File: src/rtl/lut_logic_pkg.sv
// lut_logic_pkg
//   Shared types and helpers for the LUT logic unit.
//   - load_state_e : serial table loader states
//   - TOTAL_BITS   : total truth-table bits for n_ch functions of n_in inputs
//   - MAX_N_IN / MAX_N_CH : legal upper bounds of the unit's parameters
package lut_logic_pkg;

  typedef enum logic {
    IDLE = 1'b0,
    LOAD = 1'b1
  } load_state_e;

  localparam int MAX_N_IN = 6;
  localparam int MAX_N_CH = 8;

  function automatic int TOTAL_BITS(input int n_in, input int n_ch);
    return n_ch * (1 << n_in);
  endfunction

endpackage

File: src/rtl/lut_cfg_loader.sv
// lut_cfg_loader
//   Serial truth-table loader. Bits are shifted into a shadow store in flat
//   order (channel 0 minterm 0 first); on the last bit the complete table,
//   including that bit, is presented on commit_tbl together with a commit
//   strobe so the owner of the active table can copy it on the same edge.
//
//   state | meaning
//   ------+---------------------------------------------------------------
//   IDLE  | no load in progress; cfg_valid ignored
//   LOAD  | accepting cfg_bit on cfg_valid; cfg_start restarts at index 0
//
// Ports
//   clk, rst_n     : clock, asynchronous active-low reset
//   cfg_start      : begin or restart a load (wins over cfg_valid)
//   cfg_valid      : cfg_bit valid this cycle
//   cfg_bit        : serial table bit
//   commit         : combinational strobe, last bit being written this cycle
//   commit_tbl     : shadow table with the current bit merged in
//   cfg_done       : registered one-cycle pulse after a commit
module lut_cfg_loader
  import lut_logic_pkg::*;
#(
  parameter int N_IN = 4,
  parameter int N_CH = 2
) (
  input  logic                       clk,
  input  logic                       rst_n,
  input  logic                       cfg_start,
  input  logic                       cfg_valid,
  input  logic                       cfg_bit,
  output logic                       commit,
  output logic [N_CH*(2**N_IN)-1:0]  commit_tbl,
  output logic                       cfg_done
);

  localparam int TOTAL = TOTAL_BITS(N_IN, N_CH);
  localparam int CNT_W = $clog2(TOTAL);
  localparam logic [CNT_W-1:0] LAST_IDX = CNT_W'(TOTAL - 1);

  load_state_e      state;
  logic [CNT_W-1:0] cnt;
  logic [TOTAL-1:0] shadow;
  logic             bit_wr;

  assign bit_wr = (state == LOAD) && cfg_valid && !cfg_start;
  assign commit = bit_wr && (cnt == LAST_IDX);

  // The final bit is not yet in the shadow register when the commit edge
  // arrives, so merge it here.
  always_comb begin
    commit_tbl      = shadow;
    commit_tbl[cnt] = cfg_bit;
  end

  always_ff @(posedge clk or negedge rst_n) begin
    if (!rst_n) begin
      state    <= IDLE;
      cnt      <= '0;
      shadow   <= '0;
      cfg_done <= 1'b0;
    end else begin
      cfg_done <= commit;
      if (cfg_start) begin
        state <= LOAD;
        cnt   <= '0;
      end else if (bit_wr) begin
        shadow[cnt] <= cfg_bit;
        if (cnt == LAST_IDX) state <= IDLE;
        else                 cnt   <= cnt + 1'b1;
      end
    end
  end

endmodule

File: src/rtl/lut_logic_unit.sv
// lut_logic_unit
//   N_CH independent N_IN-input Boolean functions held as runtime-loadable
//   truth tables. Tables load serially through lut_cfg_loader and are
//   committed atomically into the active table. Operands are evaluated
//   through a one-stage registered pipeline with valid/ready handshakes.
//
// Ports
//   clk, rst_n           : clock, asynchronous active-low reset
//   cfg_start/valid/bit  : serial table load interface
//   cfg_done             : one-cycle pulse after a table commit
//   tbl_valid            : a committed table exists
//   in_valid/in_ready    : operand handshake; in_x is the minterm index
//   out_valid/out_ready  : result handshake; out_f[c] = channel c result
//   stats_clr, ones_cnt  : only with LUT_LOGIC_STATS_EN defined; per-channel
//                          16-bit saturating counts of 1 results delivered
module lut_logic_unit
  import lut_logic_pkg::*;
#(
  parameter int N_IN = 4,
  parameter int N_CH = 2
) (
  input  logic              clk,
  input  logic              rst_n,
  input  logic              cfg_start,
  input  logic              cfg_valid,
  input  logic              cfg_bit,
  output logic              cfg_done,
  output logic              tbl_valid,
  input  logic              in_valid,
  output logic              in_ready,
  input  logic [N_IN-1:0]   in_x,
  output logic              out_valid,
  input  logic              out_ready,
  output logic [N_CH-1:0]   out_f
`ifdef LUT_LOGIC_STATS_EN
  ,
  input  logic              stats_clr,
  output logic [N_CH*16-1:0] ones_cnt
`endif
);

  localparam int DEPTH = 2**N_IN;
  localparam int TOTAL = TOTAL_BITS(N_IN, N_CH);

  if (N_IN < 1 || N_IN > MAX_N_IN) begin : g_bad_n_in
    $error("lut_logic_unit: N_IN out of range 1..6");
  end
  if (N_CH < 1 || N_CH > MAX_N_CH) begin : g_bad_n_ch
    $error("lut_logic_unit: N_CH out of range 1..8");
  end

  logic                       commit;
  logic [TOTAL-1:0]           commit_tbl;
  logic [N_CH-1:0][DEPTH-1:0] active_tbl;
  logic [N_CH-1:0]            lut_out;
  logic                       accept;

  lut_cfg_loader #(
    .N_IN (N_IN),
    .N_CH (N_CH)
  ) u_loader (
    .clk        (clk),
    .rst_n      (rst_n),
    .cfg_start  (cfg_start),
    .cfg_valid  (cfg_valid),
    .cfg_bit    (cfg_bit),
    .commit     (commit),
    .commit_tbl (commit_tbl),
    .cfg_done   (cfg_done)
  );

  // Flat load order c*DEPTH + m maps directly onto [c][m].
  always_ff @(posedge clk or negedge rst_n) begin
    if (!rst_n) begin
      active_tbl <= '0;
      tbl_valid  <= 1'b0;
    end else if (commit) begin
      active_tbl <= commit_tbl;
      tbl_valid  <= 1'b1;
    end
  end

  assign in_ready = tbl_valid && (!out_valid || out_ready);
  assign accept   = in_valid && in_ready;

  always_comb begin
    lut_out = '0;
    for (int c = 0; c < N_CH; c++) begin
      lut_out[c] = active_tbl[c][in_x];
    end
  end

  always_ff @(posedge clk or negedge rst_n) begin
    if (!rst_n) begin
      out_valid <= 1'b0;
      out_f     <= '0;
    end else if (accept) begin
      out_valid <= 1'b1;
      out_f     <= lut_out;
    end else if (out_ready) begin
      out_valid <= 1'b0;
    end
  end

`ifdef LUT_LOGIC_STATS_EN
  always_ff @(posedge clk or negedge rst_n) begin
    if (!rst_n) begin
      ones_cnt <= '0;
    end else if (stats_clr) begin
      ones_cnt <= '0;
    end else if (out_valid && out_ready) begin
      for (int c = 0; c < N_CH; c++) begin
        if (out_f[c] && (ones_cnt[c*16 +: 16] != 16'hFFFF)) begin
          ones_cnt[c*16 +: 16] <= ones_cnt[c*16 +: 16] + 16'd1;
        end
      end
    end
  end
`endif

endmodule

File: config.mk
export PLATFORM = ihp-sg13g2
export DESIGN_NAME = lut_logic_unit
export DESIGN_NICKNAME = d
export VERILOG_FILES = /design/src/rtl/lut_logic_pkg.sv /design/src/rtl/lut_cfg_loader.sv /design/src/rtl/lut_logic_unit.sv
export SDC_FILE = /design/constraint.sdc
export NUM_CORES = 1
export LEC_CHECK = 0
export ABC_CLOCK_PERIOD_IN_PS = 1450
export BUFFER_PORTS_ARGS = -buffer_cell sg13g2_buf_2
export CAP_MARGIN = 5
export CELL_PAD_IN_SITES_DETAIL_PLACEMENT = 0
export CELL_PAD_IN_SITES_GLOBAL_PLACEMENT = 2
export CORE_ASPECT_RATIO = 0.8
export CORE_MARGIN = 18
export CORE_UTILIZATION = 30
export DETAILED_ROUTE_END_ITERATION = 10
export HOLD_SLACK_MARGIN = 0.12
export PLACE_DENSITY = 0.67
export SKIP_CTS_REPAIR_TIMING = 1
export SLEW_MARGIN = 5
export SYNTH_ARGS = -nofsm -noshare
export SYNTH_HDL_FRONTEND = slang
export SYNTH_SLANG_ARGS = --single-unit
File: constraint.sdc
create_clock -name clk -period 1.45 [get_ports clk]
set_clock_uncertainty 0.2 [all_clocks]
set_input_delay 0.2175 -clock clk [delete_from_list [all_inputs] [get_ports clk]]
set_output_delay 0.2175 -clock clk [all_outputs]
set_load 0.02 [all_outputs]
File: ihp-sg13g2_excerpts/config.mk
# Some lines of ihp-sg13g2/config.mk
# A value set with ?= is a default, which the design's own settings replace.
export DONT_USE_CELLS += \
sg13g2_lgcp_1 \
sg13g2_sighold \
sg13g2_slgcp_1 \
sg13g2_dfrbp_2
export CORE_MARGIN ?= 17.5
export PLACE_DENSITY ?= 0.65
export MIN_ROUTING_LAYER    ?= Metal2
export MAX_ROUTING_LAYER    ?= Metal5
File: ihp-sg13g2_excerpts/tech.lef
# Some lines of ihp-sg13g2/lef/sg13g2_tech.lef
LAYER Metal2
  TYPE ROUTING ;
  DIRECTION VERTICAL ;
  PITCH 0.48 ;
  WIDTH 0.20 ;
END Metal2
LAYER Metal3
  TYPE ROUTING ;
  DIRECTION HORIZONTAL ;
  PITCH 0.42 ;
  WIDTH 0.20 ;
END Metal3
LAYER Metal4
  TYPE ROUTING ;
  DIRECTION VERTICAL ;
  PITCH 0.48 ;
  WIDTH 0.20 ;
END Metal4
LAYER Metal5
  TYPE ROUTING ;
  DIRECTION HORIZONTAL ;
  PITCH 0.42 ;
  WIDTH 0.20 ;
END Metal5
# Some lines of ihp-sg13g2/lef/sg13g2_stdcell.lef
SITE CoreSite
  CLASS CORE ;
  SIZE 0.48 BY 3.78 ;
END CoreSite
File: ihp-sg13g2_excerpts/setRC.tcl
# Some lines of ihp-sg13g2/setRC.tcl
# Resistance in kohm and capacitance in pF, per um of wire. Final timing uses extracted values instead.
set_layer_rc -layer Metal2 -resistance 2.53519E-03 -capacitance 1.69121E-04
set_layer_rc -layer Metal3 -resistance 1.54329E-03 -capacitance 1.82832E-04
set_layer_rc -layer Metal4 -resistance 6.31424E-04 -capacitance 1.66454E-04
set_layer_rc -layer Metal5 -resistance 6.84051E-04 -capacitance 8.57431E-05
set_wire_rc -signal -resistance 2.07259E-03 -capacitance 1.73072E-04
set_wire_rc -clock -resistance 2.48603E-03 -capacitance 1.44812E-04
File: ihp-sg13g2_excerpts/cells.lib
/* An excerpt, not the whole library; the values are those that the flow read. Cells: for some kinds
   of gate, the type with the most total area after synthesis (run 1). Some cells of the worst setup
   path after synthesis (run 1) are included. Delay tables are given for some arcs of that path, cut
   to the rows and columns near its slews and loads. Where several tables fit an arc's edges, the
   slowest sets its delay; tables that set no delay on this path are left out. Other cells,
   attributes and tables are omitted. */
/* ihp-sg13g2/lib/sg13g2_stdcell_typ_1p20V_25C.lib */
library (sg13g2_stdcell_typ_1p20V_25C) {
  delay_model : table_lookup;
  capacitive_load_unit (1,pf);
  leakage_power_unit : "1pW";
  time_unit : "1ns";
  voltage_unit : "1V";
  nom_temperature : 25;
  nom_voltage : 1.2;
  operating_conditions (sg13g2_stdcell_typ_1p20V_25C) {
    process : 1;
    temperature : 25;
    voltage : 1.2;
  }
  lu_table_template (TIMING_DELAY_7x7ds1) {
    variable_1 : input_net_transition;
    variable_2 : total_output_net_capacitance;
  }
  cell (sg13g2_buf_16) {
    area : 45.36;
    cell_leakage_power : 1385.39;
    pin (X) {
      direction : "output";
      function : "A";
      max_capacitance : 4.8;
    }
    pin (A) {
      direction : "input";
      capacitance : 0.0170499;
    }
  }
  cell (sg13g2_buf_8) {
    area : 23.5872;
    pin (X) {
      direction : "output";
      function : "A";
      max_capacitance : 2.4;
      timing () {
        related_pin : "A";
        timing_sense : positive_unate;
        timing_type : combinational;
        cell_rise (TIMING_DELAY_7x7ds1) {
          index_1 ("0.0186, 0.0966");
          index_2 ("0.001, 0.1872");
          values ( \
            "0.0558704, 0.128711", \
            "0.0936785, 0.167695" \
          );
        }
      }
    }
    pin (A) {
      direction : "input";
      capacitance : 0.00856578;
    }
  }
  cell (sg13g2_dfrbpq_1) {
    area : 48.9888;
    cell_leakage_power : 510.516;
    pin (Q) {
      direction : "output";
      function : "IQ";
      max_capacitance : 0.3;
    }
    pin (CLK) {
      direction : "input";
      capacitance : 0.00276968;
    }
    pin (D) {
      direction : "input";
      capacitance : 0.00141962;
    }
    pin (RESET_B) {
      direction : "input";
      capacitance : 0.00508666;
    }
    ff (IQ,IQN) {
      clear : "RESET_B'";
      clocked_on : "CLK";
      next_state : "D";
    }
  }
  cell (sg13g2_mux2_1) {
    area : 18.144;
    cell_leakage_power : 246.339;
    pin (X) {
      direction : "output";
      function : "(!S*A0)+(S*A1)";
      max_capacitance : 0.3;
    }
    pin (A0) {
      direction : "input";
      capacitance : 0.00278055;
    }
    pin (A1) {
      direction : "input";
      capacitance : 0.00288461;
    }
    pin (S) {
      direction : "input";
      capacitance : 0.00505031;
    }
  }
  cell (sg13g2_mux2_2) {
    area : 19.9584;
    pin (X) {
      direction : "output";
      function : "(!S*A0)+(S*A1)";
      max_capacitance : 0.6;
      timing () {
        related_pin : "S";
        timing_sense : negative_unate;
        timing_type : combinational;
        when : "(A0 * !A1)";
        cell_fall (TIMING_DELAY_7x7ds1) {
          index_1 ("0.0186, 0.0966");
          index_2 ("0.001, 0.0468");
          values ( \
            "0.15996, 0.238554", \
            "0.193317, 0.272163" \
          );
        }
      }
    }
    pin (A0) {
      direction : "input";
      capacitance : 0.00277208;
    }
    pin (A1) {
      direction : "input";
      capacitance : 0.00287527;
    }
    pin (S) {
      direction : "input";
      capacitance : 0.00504218;
    }
  }
  cell (sg13g2_nand3b_1) {
    area : 12.7008;
    pin (Y) {
      direction : "output";
      function : "!(!A_N*B*C)";
      max_capacitance : 0.3;
      timing () {
        related_pin : "A_N";
        timing_sense : positive_unate;
        timing_type : combinational;
        cell_fall (TIMING_DELAY_7x7ds1) {
          index_1 ("0.0186, 0.0966");
          index_2 ("0.001, 0.0234");
          values ( \
            "0.0761481, 0.214057", \
            "0.107709, 0.245637" \
          );
        }
      }
    }
    pin (A_N) {
      direction : "input";
      capacitance : 0.00222256;
    }
    pin (B) {
      direction : "input";
      capacitance : 0.00297309;
    }
    pin (C) {
      direction : "input";
      capacitance : 0.00298984;
    }
  }
  cell (sg13g2_nor2_1) {
    area : 7.2576;
    cell_leakage_power : 82.9235;
    pin (Y) {
      direction : "output";
      function : "!(A+B)";
      max_capacitance : 0.3;
    }
    pin (A) {
      direction : "input";
      capacitance : 0.00304068;
    }
    pin (B) {
      direction : "input";
      capacitance : 0.00291906;
    }
  }
  cell (sg13g2_nor2_2) {
    area : 10.8864;
    pin (Y) {
      direction : "output";
      function : "!(A+B)";
      max_capacitance : 0.3;
      timing () {
        related_pin : "B";
        timing_sense : negative_unate;
        timing_type : combinational;
        cell_rise (TIMING_DELAY_7x7ds1) {
          index_1 ("0.0186, 0.0966, 0.174");
          index_2 ("0.001, 0.0234");
          values ( \
            "0.0310609, 0.0993172", \
            "0.0515849, 0.133242", \
            "0.062146, 0.161613" \
          );
        }
      }
    }
    pin (A) {
      direction : "input";
      capacitance : 0.00580332;
    }
    pin (B) {
      direction : "input";
      capacitance : 0.00560432;
    }
  }
  cell (sg13g2_or2_1) {
    area : 9.072;
    pin (X) {
      direction : "output";
      function : "(A+B)";
      max_capacitance : 0.3;
      timing () {
        related_pin : "B";
        timing_sense : positive_unate;
        timing_type : combinational;
        cell_fall (TIMING_DELAY_7x7ds1) {
          index_1 ("0.0186, 0.0966, 0.174");
          index_2 ("0.001, 0.0234");
          values ( \
            "0.0860163, 0.150795", \
            "0.117977, 0.183621", \
            "0.140645, 0.207804" \
          );
        }
      }
    }
    pin (A) {
      direction : "input";
      capacitance : 0.00246875;
    }
    pin (B) {
      direction : "input";
      capacitance : 0.00229712;
    }
  }
}
* After elaboration in Yosys (flattened, before gate mapping) *
Index checks and enable logic that the tools add are counted.

word-level totals
  bits in read-only memories = 0
  latch bits = 0
  register bits after elaboration = 75
  memory bits (writable) = 0
  memories kept = 0
  word-level logic and storage cells = 46
  output and inout port bits = 6

cells by class
  mux-type cells = 15
  multiply operators = 0
  $add $sub $neg = 1
  reductions and logical operators = 15
  eq/ne operators = 2
  shift-type cells = 0
  divide/modulo/power cells = 0
  $lt $le $gt $ge = 3
  bitwise gates (word level) = 1

operators with widths
  cell                 count
  $bwmux 32            1
  $mux 5               3
  $bmux 1 s4           2
  $mux 1               8
  $logic_and 1x1->1    6
  $lt 5x6->1 const B   1
  $reduce_and 2->1     3
  $reduce_bool 2->1    3
  $add 5x1->5 const B  1
  $demux 1 s5          1
  $eq 5x5->1 const B   1
  $ge 5x1->1 const B   1
  $lt 4x5->1 const B   1
  $logic_not 1->1      2
  $ne 2x2->1 const B   1
  $logic_or 1x1->1     1
  $not 1->1            1

* Longest topological paths before layout *
Gate-level depths: netlist (run 1).

  depth after elaboration = 5
  mapped depth = 7
  depth with buffers taken out = 4

* Cells and area by module *
From an unflattened synthesis (run 1), not the netlist that was laid out.

second synthesis, totals
  cell total of the unflattened synthesis = 330
  area, all modules = 7313.8 µm²

by module, submodules not included
  module          cells an instance  instances  seq. area each (µm²)  area each (µm²)
  lut_cfg_loader  234                1          1910.6                4345.5
  lut_logic_unit  96                 1          1763.6                2968.4

* Worst setup path after synthesis (run 1) *
No wires, ideal clock.

  path type = input to register
  start point = input cfg_start
  end point = register active_tbl[31] in the netlist's numbering
  path buffers = 3
  setup time = 123 ps
  stages on the path = 7
  slack = 162 ps
  arrival time = 965 ps
  cell sequence = nand3b_1 or2_1 buf_4 nor2_2 buf_8 buf_16 mux2_2

on the way
  cells in the longest elaborated chain, start to end = 3

ends and longest elaborated chain
  what                  line                  source
  start, declared       lut_logic_unit.sv:24  input logic cfg_start,
  $logic_not 1->1       lut_cfg_loader.sv:45  assign bit_wr = (state == LOAD) && cfg_valid && !cfg_start;
  $logic_and 1x1->1     lut_cfg_loader.sv:45
  $logic_and 1x1->1     lut_cfg_loader.sv:46  assign commit = bit_wr && (cnt == LAST_IDX);
  end signal, assigned  lut_logic_unit.sv:78  active_tbl <= commit_tbl;
  end, declared         lut_logic_unit.sv:54  logic [N_CH-1:0][DEPTH-1:0] active_tbl;

No other way between the ends.
A chain may end at the register's enable or synchronous reset.

* Worst setup path after layout (run 1) *
  start point = input out_ready
  end point = register out_valid

on the way
  cells in the longest elaborated chain, start to end = 4
  elaborated cells between the ends (all ways) = 5

ends and longest elaborated chain
  what                                                line                   source
  start, declared                                     lut_logic_unit.sv:33   input logic out_ready,
  $logic_or 1x1->1                                    lut_logic_unit.sv:83   assign in_ready = tbl_valid && (!out_valid || out_ready);
  $logic_and 1x1->1                                   lut_logic_unit.sv:83
  $logic_and 1x1->1                                   lut_logic_unit.sv:84   assign accept = in_valid && in_ready;
  $mux 1 / $reduce_bool 2->1 (equally long branches)  n/a
  end signal, assigned                                lut_logic_unit.sv:95   out_valid <= 1'b0;
  end signal, assigned                                lut_logic_unit.sv:98   out_valid <= 1'b1;
  end signal, assigned                                lut_logic_unit.sv:101  out_valid <= 1'b0;
  end, declared                                       lut_logic_unit.sv:32   output logic out_valid,

Several ways; a longest one is shown, not always the timed one.

* The excerpt's cells in the synthesized netlist (run 1) *
instances and area
  cell              count  total area (µm²)
  dfrbpq_1          74     3625.2
  mux2_1            73     1324.5
  mux2_2            25     499.0
  nor2_1            45     326.6
  buf_16            3      136.1
  nand3b_1          3      38.1
  or2_1             4      36.3
  buf_8             1      23.6
  nor2_2            1      10.9
  other types (20)  79     941.7
  all cells         308    6961.9

* Slew, load and delay along the worst setup path after synthesis (run 1) *
No wires, ideal clock.

start of the path
  path type = input to register
  input arrival = 0.2175 ns

arc by arc
  cell      timing arc  edges         input slew (ns)  load capacitance (pF)  arc delay (ns)  output arrival (ns)
  nand3b_1  A_N to Y    fall to fall  0.0000           0.0090                 0.1182          0.3357
  or2_1     B to X      fall to fall  0.1044           0.0036                 0.1278          0.4634
  buf_4     A to X      fall to fall  0.0313           0.0269                 0.0866          0.5500
  nor2_2    B to Y      fall to rise  0.0356           0.0087                 0.0600          0.6100
  buf_8     A to X      rise to rise  0.0564           0.0825                 0.1063          0.7164
  buf_16    A to X      rise to rise  0.0550           0.0509                 0.0835          0.7998
  mux2_2    S to X      rise to fall  0.0282           0.0014                 0.1648          0.9646

end of the path
  arrival time = 0.9646 ns
  data required time = 1.1268 ns
  slack = 0.1621 ns

==> summary.txt, run 1 <==
Logic synthesis
  – Mapped Avg Cell Area: around 23 um2
  – Mapped Area: 0.00696 mm2
  – Post-Synthesis Cells: about 310
  – Synth Flop Type: dfrbpq_1
  – Post-synth top area cell: dfrbpq_1
  – Post-synthesis register bit count: 74
  – Largest cells by area after synthesis: dfrbpq_1 52%, mux2_1 19%, mux2_2 7.2%
  – Synth top area share: 0.521
  – Post-synth top cells: 74 x dfrbpq_1, 73 x mux2_1, 45 x nor2_1
  – Synth warn: 1
  – Library cells used by synthesis: 29
  – Sequential share of the synthesized area: 0.521
  – Syn Nets: between 300 and 400
  – Most common cell in the netlist: dfrbpq_1

Route
  – DR WL Metal3: around 6800 um
  – DRC: 0
  – Metal2 WL: ~5300 um
  – Routed via count: approximately 2.5k
  – Initial drt markers: slightly below 90
  – Metal4 wire length: ~54 um
  – Total routed wirelength: approximately 12000 um
  – First-pass DRT Iterations: 4
  – Antenna-violating nets left: 0
  – Avg Vias per Cell: approximately 6.4
  – Routed length per placed instance: between 30 and 40 um

Finish
  – Fin util: 0.365
  – Area Growth Syn to Fin: 18.0%
  – Fraction of layout cells with a size suffix above 1: 0.211
  – Final nets: ~390
  – Filler cells: ~1.4k
  – Post-route cell area: 0.00821 mm2
  – Inserted Diodes: 0

Die
  – Die Footprint: between 0.03 and 0.04 mm2
  – CORE AREA: 0.0225 mm2
  – Initial core utilization: 0.310
  – Site Rows: 35
  – Die Y: roughly 170 um
  – Tapcell Cnt: 0
  – Die X-Extent: between 200 and 250 um
  – IO Pins: 17

Setup path
  – Slowest stage delay, CP: about 0.37 ns
  – Max stage delay cell, worst path: dlygate4sd3_1
  – Kind of critical path: in -> reg
  – CP required: about 1.4 ns
  – Maximum fanout along the worst path: 3
  – Worst Setup Start Kind: input port
  – Crit path DAT: about 1.4 ns
  – CP Cell Sequence: dlygate4sd3_1 > buf_2 > nand2b_1 > and2_1 > nand2_1 > nand2_1 > dlygate4sd3_1
  – CP endpoint kind: flop

Run
  – Max Cap Viol: 0

STA
  – Worst Tran Pin Value: between 0.2 and 0.3 ns
  – Fin crit share: 0.951
  – RSZ-0062 raised after global routing: false
  – Fin. max-slew vios: 0
  – Setup violators final: 0
  – Crit path time final: roughly 1.4 ns
  – F_max: between 700 and 800 MHz
  – Setup TNS Final: 0 ns
  – Final hold violations: 0
  – Rel. slew slack: 0.893
  – Pins over their fanout limit: 1

GRT
  – Pin count of the biggest net entering global routing: 17
  – Global-route usage over all layers: 0.0488
  – Vias in the first global route: 2807
  – Initial antenna violation count: 0
  – GRT overflow: 0
  – First-pass GRT wire length: around 19000 um

Power and ir drop
  – Power consumption: ~0.0054 W
  – Leak Pwr: approximately 950 nW
  – Peak supply drop: 4.83 mV
  – PwrDens: between 600 and 700 mW/mm2

Clocking
  – Clock latency at the later pin of the worst-skew pair: roughly 0.30 ns
  – Worst-path clk slew: 0.03 ns
  – CTS Buf Count: 17
  – Max Buffers Root-to-Sink: 2
  – CTS root buf: buf_8
  – CTS H-tree lvls: 4
  – CTS Sinks: 74
  – TritonCTS clock tree: done

Status
  – Failing checks: fanout limit
  – Status: complete, but fails checks

Place
  – IO buf count: 16
  – Final HPWL DP: roughly 9000 um
  – Final GP Congestion: between 0.4 and 0.5
  – Placed instance area: 0.00728 mm2

Hold path
  – Hold Crit Class: reg -> reg
[path summary, 6_finish.rpt]
path | start | cells past startpoint | endpoint | slack [ns]
max | out_ready | 7 | out_valid$_DFFE_PN0P_ | 0.07
min in group asynchronous | rst_n | 2 | u_loader.shadow[22]$_DFFE_PN0P_ | 0.34
min | active_tbl[12]$_DFFE_PN0P_ | 1 | active_tbl[12]$_DFFE_PN0P_ | 0.11
max reg2reg | u_loader.cnt[0]$_DFFE_PN0P_ | 6 | active_tbl[25]$_DFFE_PN0P_ | 0.07
min reg2reg | active_tbl[12]$_DFFE_PN0P_ | 1 | active_tbl[12]$_DFFE_PN0P_ | 0.11
max in group asynchronous | rst_n | 4 | u_loader.shadow[2]$_DFFE_PN0P_ | 0.31
[area by class of cell]
class | count | area (um2) | share of cell area
Sequential cell | 74 | 3630 | 0.441
Multi-Input combinational cell | 205 | 2990 | 0.364
Timing Repair Buffer | 79 | 804 | 0.0979
Clock buffer | 17 | 749 | 0.0912
Clock inverter | 6 | 32.7 | 0.00398
Inverter | 3 | 16.3 | 0.00199
[state kept, by name, indices dropped and copies added, names as in the netlist]
| register | cells |
|---|---|
| u_loader.shadow | 31 |
| tbl_valid | 1 |
| u_loader.cnt | 5 |
| out_f | 2 |
| active_tbl | 32 |
| out_valid | 1 |
| u_loader.state | 1 |
| u_loader.cfg_done | 1 |
[critical path, delay by kind of cell]
kind                   cells  cell delay (ns)
buffers and inverters      3             0.80
AND/OR/NAND/NOR            4             0.34
[stage by stage]
| stage | setup WS [ns] | hold WS (ns) | instances |
|---|---|---|---|
| floorplan | 0.162 | 0.0702 | 308 |
| global placement | 0.0586 | 0.0893 | 352 |
| detailed placement | 0.0480 | 0.0962 | 352 |
| CTS | 0.0709 | -0.108 | 375 |
| global route | 0.00332 | 0.122 | 384 |
| finish | 0.0709 | 0.113 | 384 |
[cell families (layout without fill, tap and decap cells)]
family	after synthesis	count (layout)	synth area share
compound gates	7	7	0.00964
flops	74	74	0.521
mux	106	106	0.306
simple gates	92	92	0.113
buf+inv	29	105	0.0508
[power breakdown]
group	switching [W]	internal (W)	total (W)
Combinational	0.000105	0.000112	0.000218
Clock	0.000707	0.00166	0.00237
Sequential	0.0000159	0.00281	0.00282
[cell usage in the layout (no fill, tap or decap), types with 5 or more instances in the layout]
cell type      synthesis  final
dfrbpq_1              74     74
nor3_1                10     10
inv_1                  3      9
buf_2                  6     28
mux2_2                25     25
dlygate4sd3_1          0      9
a21oi_1                5      5
nand3_1                7      7
mux2_1                73     73
buf_16                 3     16
nand2b_1               6      6
mux4_1                 8      8
nor2_1                45     45
buf_1                 15     36
buf_8                  1      7
[metal layers]
layer   track usage  share of wire  vias up
Metal5            0              0        -
Metal4            0         0.0045        0
Metal3       0.0998           0.56       20
Metal2       0.0936           0.44     1146
Metal1            -              -     1305
(Power assumes the default switching activity.)
==> run 2: changes to the inputs <==
--- a/config.mk
+++ b/config.mk
@@ -12,12 +12,13 @@
 export CELL_PAD_IN_SITES_GLOBAL_PLACEMENT = 2
 export CORE_ASPECT_RATIO = 0.8
 export CORE_MARGIN = 18
-export CORE_UTILIZATION = 30
+export CORE_UTILIZATION = 45
 export DETAILED_ROUTE_END_ITERATION = 10
 export HOLD_SLACK_MARGIN = 0.12
-export PLACE_DENSITY = 0.67
+export PLACE_DENSITY = 0.91
 export SKIP_CTS_REPAIR_TIMING = 1
 export SLEW_MARGIN = 5
 export SYNTH_ARGS = -nofsm -noshare
 export SYNTH_HDL_FRONTEND = slang
 export SYNTH_SLANG_ARGS = --single-unit
+export TNS_END_PERCENT = 30
==> run 2 against run 1 <==
  * The run still ends with fanout limit unresolved
  * Cell count is 0.26% higher
  * Maximum frequency is 0.51% lower
  * Count of clock-buffer cells in the layout stayed put
  * Hold slack better by 0.0013 ns
  * Cell area is 0.68% lower
  * Critical path depth stayed put
  * Setup slack worse by 0.0071 ns
  * Critical endpoint unchanged
  * Highest routed layer unchanged
==> summary.txt, run 2 (synthesis results as in run 1) <==
Status
  – Status: complete, but fails checks (unchanged)
  – Failing checks: fanout limit (unchanged)

Run
  – Max Cap Viol: 0 (unchanged)

Setup path
  – CP required: 1.43 ns (about the same)
  – CP endpoint kind: flop (unchanged)
  – Slowest stage delay, CP: 0.37 ns (about the same)
  – Crit path DAT: 1.36 ns (about the same)
  – Maximum fanout along the worst path: 3 (unchanged)
  – CP Cell Sequence: dlygate4sd3_1 > buf_2 > nand2b_1 > and2_1 > nand2_1 > nand2_1 > dlygate4sd3_1 (unchanged)
  – Kind of critical path: in -> reg (unchanged)
  – Max stage delay cell, worst path: dlygate4sd3_1 (unchanged)
  – Worst Setup Start Kind: input port (unchanged)

Clocking
  – CTS root buf: buf_8 (unchanged)
  – TritonCTS clock tree: done (unchanged)
  – CTS H-tree lvls: 4 (unchanged)
  – Worst-path clk slew: 0.03 ns (about the same)
  – CTS Buf Count: 17 (unchanged)
  – Clock latency at the later pin of the worst-skew pair: 0.29 ns (was 0.30 ns)
  – CTS Sinks: 74 (unchanged)
  – Max Buffers Root-to-Sink: 2 (unchanged)

Die
  – Tapcell Cnt: 0 (unchanged)
  – Site Rows: 29 (was 35)
  – CORE AREA: 0.0152 mm2 (was 0.0225 mm2)
  – Die Y: 147 um (was 172 um)
  – IO Pins: 17 (unchanged)
  – Die Footprint: 0.0258 mm2 (was 0.0355 mm2)
  – Die X-Extent: 175 um (was 206 um)
  – Initial core utilization: 0.458 (was 0.310)

GRT
  – GRT overflow: 0 (unchanged)
  – Initial antenna violation count: 0 (unchanged)
  – Pin count of the biggest net entering global routing: 17 (unchanged)
  – Global-route usage over all layers: 0.0613 (was 0.0488)
  – Vias in the first global route: 2637 (was 2807)
  – First-pass GRT wire length: 17200 um (was 18900 um)

STA
  – Setup TNS Final: 0 ns (unchanged)
  – Crit path time final: 1.39 ns (was 1.38 ns)
  – Rel. slew slack: 0.914 (was 0.893)
  – F_max: 721 MHz (was 725 MHz)
  – Fin crit share: 0.956 (was 0.951)
  – RSZ-0062 raised after global routing: false (unchanged)
  – Final hold violations: 0 (unchanged)
  – Setup violators final: 0 (unchanged)
  – Worst Tran Pin Value: 0.216 ns (was 0.267 ns)
  – Fin. max-slew vios: 0 (unchanged)
  – Pins over their fanout limit: 1 (unchanged)

Place
  – IO buf count: 16 (unchanged)
  – # placed instances: 354 (was 352)
  – Final HPWL DP: 8230 um (was 9060 um)
  – Placed instance area: 0.00724 mm2 (was 0.00728 mm2)
  – Final GP Congestion: 0.466 (was 0.455)

Route
  – Routed via count: 2411 (was 2471)
  – Avg Vias per Cell: 6.26 (was 6.43)
  – DRC: 0 (unchanged)
  – Initial drt markers: 105 (was 89)
  – Antenna-violating nets left: 0 (unchanged)
  – Routed length per placed instance: 28.6 um (was 31.5 um)
  – Total routed wirelength: 11000 um (was 12100 um)
  – First-pass DRT Iterations: 4 (unchanged)

Finish
  – Final nets: 392 (was 391)
  – Largest registers: active_tbl x32, u_loader.shadow x31, u_loader.cnt x5 (unchanged)
  – Area Growth Syn to Fin: 17.2% (was 18.0%)
  – Inserted Diodes: 0 (unchanged)
  – Most frequent cells in the layout: 74 x dfrbpq_1, 73 x mux2_1, 48 x buf_1, 45 x nor2_1, 25 x mux2_2 (was 74 x dfrbpq_1, 73 x mux2_1, 45 x nor2_1, 36 x buf_1, 28 x buf_2)
  – Largest register FFs: 32 (unchanged)
  – Post-route cell area: 0.00816 mm2 (was 0.00821 mm2)
  – Most common cell after layout, fill and taps aside: dfrbpq_1 (unchanged)
  – Biggest register: active_tbl (unchanged)
  – Final Non-Filler Cells: 385 (was 384)
  – Fraction of layout cells with a size suffix above 1: 0.182 (was 0.211)

Power and ir drop
  – Power consumption: 0.00537 W (was 0.00541 W)
  – PwrDens: 659 mW/mm2 (about the same)
  – Leak Pwr: 504 nW (was 951 nW)
  – Peak supply drop: 9.45 mV (was 4.83 mV)

Hold path
  – Hold Crit Class: reg -> reg (unchanged)
[run 2: cell types whose count changed in the layout (fill, tap and decap cells not counted), sizes merged]
cell and change:
buf +2, dlygate4sd3 -1
[run 2: per-layer routing]
| metal | routed length [um] | share of wire | vias up | track usage |
|---|---|---|---|---|
| Metal3 | 5560 | 0.50 | 18 | 0.112 |
| Metal1 | - | - | 1296 | - |
| Metal5 | 0 | 0 | - | 0 |
| Metal4 | 106 | 0.0096 | 0 | 0 |
| Metal2 | 5360 | 0.49 | 1097 | 0.136 |
[run 2: area by class of cell]
class	count	area [um2]
Sequential cell	74	3630
Clock inverter	6	32.7
Multi-Input combinational cell	205	2980
Inverter	3	16.3
Timing Repair Buffer	80	751
Clock buffer	17	749
Fill cell	784	7050
[run 2: worst max-delay path: cells and delay by family]
kind / cells / cell delay (ns)
buffers and inverters: 3 / 0.81
and+or+nand+nor: 4 / 0.32
[run 2: where the power goes]
group / internal (W) / switching [W]
Sequential: 0.00281 / 0.0000168
Combinational: 0.000110 / 0.000102
Clock: 0.00166 / 0.000676
[run 2: through the flow]
stage          utilization  hold WS [ns]  setup slack (ns)
3_5_place_dp         0.476        0.0978            0.0618
2_1_floorplan            -        0.0702             0.162
3_3_place_gp         0.476        0.0902            0.0837
6_report             0.536         0.115            0.0639
4_1_cts              0.528       -0.0923            0.0834
5_1_grt              0.536         0.127           0.00603
[run 2: worst paths after layout]
kind / from / endpoint / slack [ns] / cells after the start
max in group asynchronous: rst_n / u_loader.shadow[0]$_DFFE_PN0P_ / 0.33 / 4
setup / recovery: out_ready / out_valid$_DFFE_PN0P_ / 0.06 / 7
setup reg to reg: u_loader.cnt[0]$_DFFE_PN0P_ / active_tbl[25]$_DFFE_PN0P_ / 0.09 / 6
hold reg to reg: u_loader.shadow[11]$_DFFE_PN0P_ / u_loader.shadow[11]$_DFFE_PN0P_ / 0.11 / 1
hold / removal: u_loader.shadow[11]$_DFFE_PN0P_ / u_loader.shadow[11]$_DFFE_PN0P_ / 0.11 / 1
min in group asynchronous: rst_n / active_tbl[12]$_DFFE_PN0P_ / 0.40 / 3
==> run 3: changes to the inputs <==
--- a/config.mk
+++ b/config.mk
@@ -15,7 +15,7 @@
 export CORE_UTILIZATION = 45
 export DETAILED_ROUTE_END_ITERATION = 10
 export HOLD_SLACK_MARGIN = 0.12
-export PLACE_DENSITY = 0.91
+export PLACE_DENSITY_LB_ADDON = 0.1
 export SKIP_CTS_REPAIR_TIMING = 1
 export SLEW_MARGIN = 5
 export SYNTH_ARGS = -nofsm -noshare
==> run 3 against run 2 <==
  * The run still ends with fanout limit unresolved
  * Total power is 0.56% higher
  * Wire length grew 3.0%
  * Count of clock-buffer cells in the layout unchanged
  * Setup slack better by 0.0063 ns
  * Register-to-register slack gained 0.02 ns
  * Sequential power barely moved
  * Critical path depth unchanged
  * Hold slack barely moved
  * Highest routed layer unchanged
  * Global-route usage grew 0.23 points
==> summary.txt, run 3 (synthesis results as in run 1) <==
Power and ir drop
  – Peak supply drop: 3.30 mV (was 9.45 mV)
  – PwrDens: 655 mW/mm2 (was 659 mW/mm2)
  – Register share of total power: 0.522 (was 0.526)
  – P_int: 0.00459 W (was 0.00458 W)
  – Switching Share: 0.151 (was 0.148)
  – Comb pwr share: 0.041 (was 0.040)
  – NetSw: 0.000819 W (was 0.000795 W)
  – Clk pwr share: 0.437 (was 0.435)
  – Leak Pwr: 497 nW (was 504 nW)
  – Power consumption: 0.00540 W (was 0.00537 W)

STA
  – Fin. max-slew vios: 0 (unchanged)
  – Setup TNS Final: 0 ns (unchanged)
  – Crit path time final: 1.38 ns (was 1.39 ns)
  – Rel. slew slack: 0.912 (was 0.914)
  – RSZ-0062 raised after global routing: false (unchanged)
  – Final hold violations: 0 (unchanged)
  – Hold Slack: 0.115 ns (about the same)
  – Setup violators final: 0 (unchanged)
  – Fin crit share: 0.952 (was 0.956)
  – Pins over their fanout limit: 1 (unchanged)
  – Worst Tran Pin Value: 0.221 ns (was 0.216 ns)
  – F_max: 725 MHz (was 721 MHz)

Route
  – First-pass DRT Iterations: 4 (unchanged)
  – Metal2 WL: 5590 um (was 5360 um)
  – Initial drt markers: 118 (was 105)
  – Routed length per placed instance: 29.4 um (was 28.6 um)
  – Avg Vias per Cell: 6.20 (was 6.26)
  – Total routed wirelength: 11400 um (was 11000 um)
  – DR WL Metal3: 5640 um (was 5560 um)
  – Antenna-violating nets left: 0 (unchanged)
  – DRC: 0 (unchanged)
  – Metal4 wire length: 120 um (was 106 um)
  – Routed via count: 2394 (was 2411)

Setup path
  – Slowest stage delay, CP: 0.37 ns (about the same)
  – Top cell family by delay on the critical path: buffers and inverters (unchanged)
  – CP required: 1.43 ns (about the same)
  – Crit path DAT: 1.36 ns (about the same)
  – CP Cell Sequence: dlygate4sd3_1 > buf_2 > nand2b_1 > and2_1 > nand2_1 > nand2_1 > dlygate4sd3_1 (unchanged)
  – Worst Setup Start Kind: input port (unchanged)
  – CP endpoint kind: flop (unchanged)
  – Kind of critical path: in -> reg (unchanged)
  – Worst path bufs/invs: 3 (unchanged)
  – Max stage delay cell, worst path: dlygate4sd3_1 (unchanged)
  – Maximum fanout along the worst path: 3 (unchanged)

Clocking
  – CTS Buf Count: 17 (unchanged)
  – Worst-path clk slew: 0.03 ns (about the same)
  – CTS Sinks: 74 (unchanged)
  – CTS H-tree lvls: 4 (unchanged)
  – TritonCTS clock tree: done (unchanged)
  – CTS root buf: buf_8 (unchanged)
  – Max Buffers Root-to-Sink: 2 (unchanged)
  – Clock latency at the later pin of the worst-skew pair: 0.30 ns (was 0.29 ns)

Finish
  – Multi-input gate area: 0.00299 mm2 (was 0.00298 mm2)
  – Largest registers: active_tbl x32, u_loader.shadow x31, u_loader.cnt x5 (unchanged)
  – Final nets: 393 (was 392)
  – Register area: 0.00363 mm2 (unchanged)
  – Largest register FFs: 32 (unchanged)
  – Biggest register: active_tbl (unchanged)
  – Filler cells: 796 (was 784)
  – Most common cell after layout, fill and taps aside: dfrbpq_1 (unchanged)
  – Area Growth Syn to Fin: 18.6% (was 17.2%)
  – Inserted Diodes: 0 (unchanged)
  – Fraction of layout cells with a size suffix above 1: 0.207 (was 0.182)
  – Most frequent cells in the layout: 74 x dfrbpq_1, 73 x mux2_1, 45 x nor2_1, 39 x buf_1, 25 x mux2_2 (was 74 x dfrbpq_1, 73 x mux2_1, 48 x buf_1, 45 x nor2_1, 25 x mux2_2)

Hold path
  – Hold Crit Class: reg -> reg (unchanged)

Status
  – Status: complete, but fails checks (unchanged)
  – Failing checks: fanout limit (unchanged)

Die
  – Die X-Extent: 175 um (unchanged)
  – Site Rows: 29 (unchanged)
  – Die Y: 147 um (unchanged)
  – Tapcell Cnt: 0 (unchanged)
  – IO Pins: 17 (unchanged)
  – CORE AREA: 0.0152 mm2 (unchanged)
  – Initial core utilization: 0.458 (unchanged)
  – Die Footprint: 0.0258 mm2 (unchanged)

Run
  – Max Cap Viol: 0 (unchanged)

Place
  – Final GP Congestion: 0.454 (was 0.466)
  – IO buf count: 16 (unchanged)
  – Final HPWL DP: 8470 um (was 8230 um)

GRT
  – GRT overflow: 0 (unchanged)
  – Vias in the first global route: 2572 (was 2637)
  – Initial antenna violation count: 0 (unchanged)
  – Global-route usage over all layers: 0.0636 (was 0.0613)
  – Pin count of the biggest net entering global routing: 17 (unchanged)
  – First-pass GRT wire length: 17800 um (was 17200 um)
-- run 3: path summary, 6_finish.rpt --
check	slack [ns]	cells after the start	from	endpoint
worst max-delay path	0.07	7	out_ready	out_valid$_DFFE_PN0P_
worst min-delay path	0.12	1	u_loader.shadow[3]$_DFFE_PN0P_	u_loader.shadow[3]$_DFFE_PN0P_
worst max register to register	0.11	4	u_loader.cnt[4]$_DFFE_PN0P_	active_tbl[16]$_DFFE_PN0P_
worst min register to register	0.12	1	u_loader.shadow[3]$_DFFE_PN0P_	u_loader.shadow[3]$_DFFE_PN0P_
max in group asynchronous	0.33	4	rst_n	active_tbl[5]$_DFFE_PN0P_
min in group asynchronous	0.33	2	rst_n	u_loader.shadow[12]$_DFFE_PN0P_
-- run 3: power by group through the flow --
stage	sequential [W]	combinational, W	clock, W
5_1_grt	0.00283	0.000241	0.00248
3_3_place_gp	0.00285	0.000206	0
4_1_cts	0.00282	0.000208	0.00239
2_1_floorplan	0.00284	0.000122	0
3_5_place_dp	0.00285	0.000207	0
6_report	0.00282	0.000219	0.00236
-- run 3: cell type report --
type | count | share of cell area
clock buffer | 17 | 0.0908
clock inverter | 6 | 0.00396
inverter | 3 | 0.00198
multi-input combinational | 205 | 0.362
sequential | 74 | 0.439
timing repair buffer | 81 | 0.102
-- run 3: worst reg2reg max path, stage by stage (launching register included) --
cell and delay, ns:
dfrbpq_1 0.26, nand2b_1 0.19, nor4_1 0.21, mux2_1 0.23
mux2_2 0.13
-- run 3: through the flow --
stage          setup slack (ns)  cells  cell area [um2]   util
4_1_cts                  0.0700    375             8080  0.531
3_3_place_gp             0.0546    352             7300  0.480
2_1_floorplan             0.162    308             6960      -
5_1_grt                  0.0303    386             8250  0.543
6_report                 0.0701    386             8250  0.543
3_5_place_dp             0.0404    352             7300  0.480
-- run 3: metal layers --
layer   share of wire  global-route usage
Metal5              0                   0
Metal4          0.011                   0
Metal3           0.50               0.110
Metal2           0.49               0.149
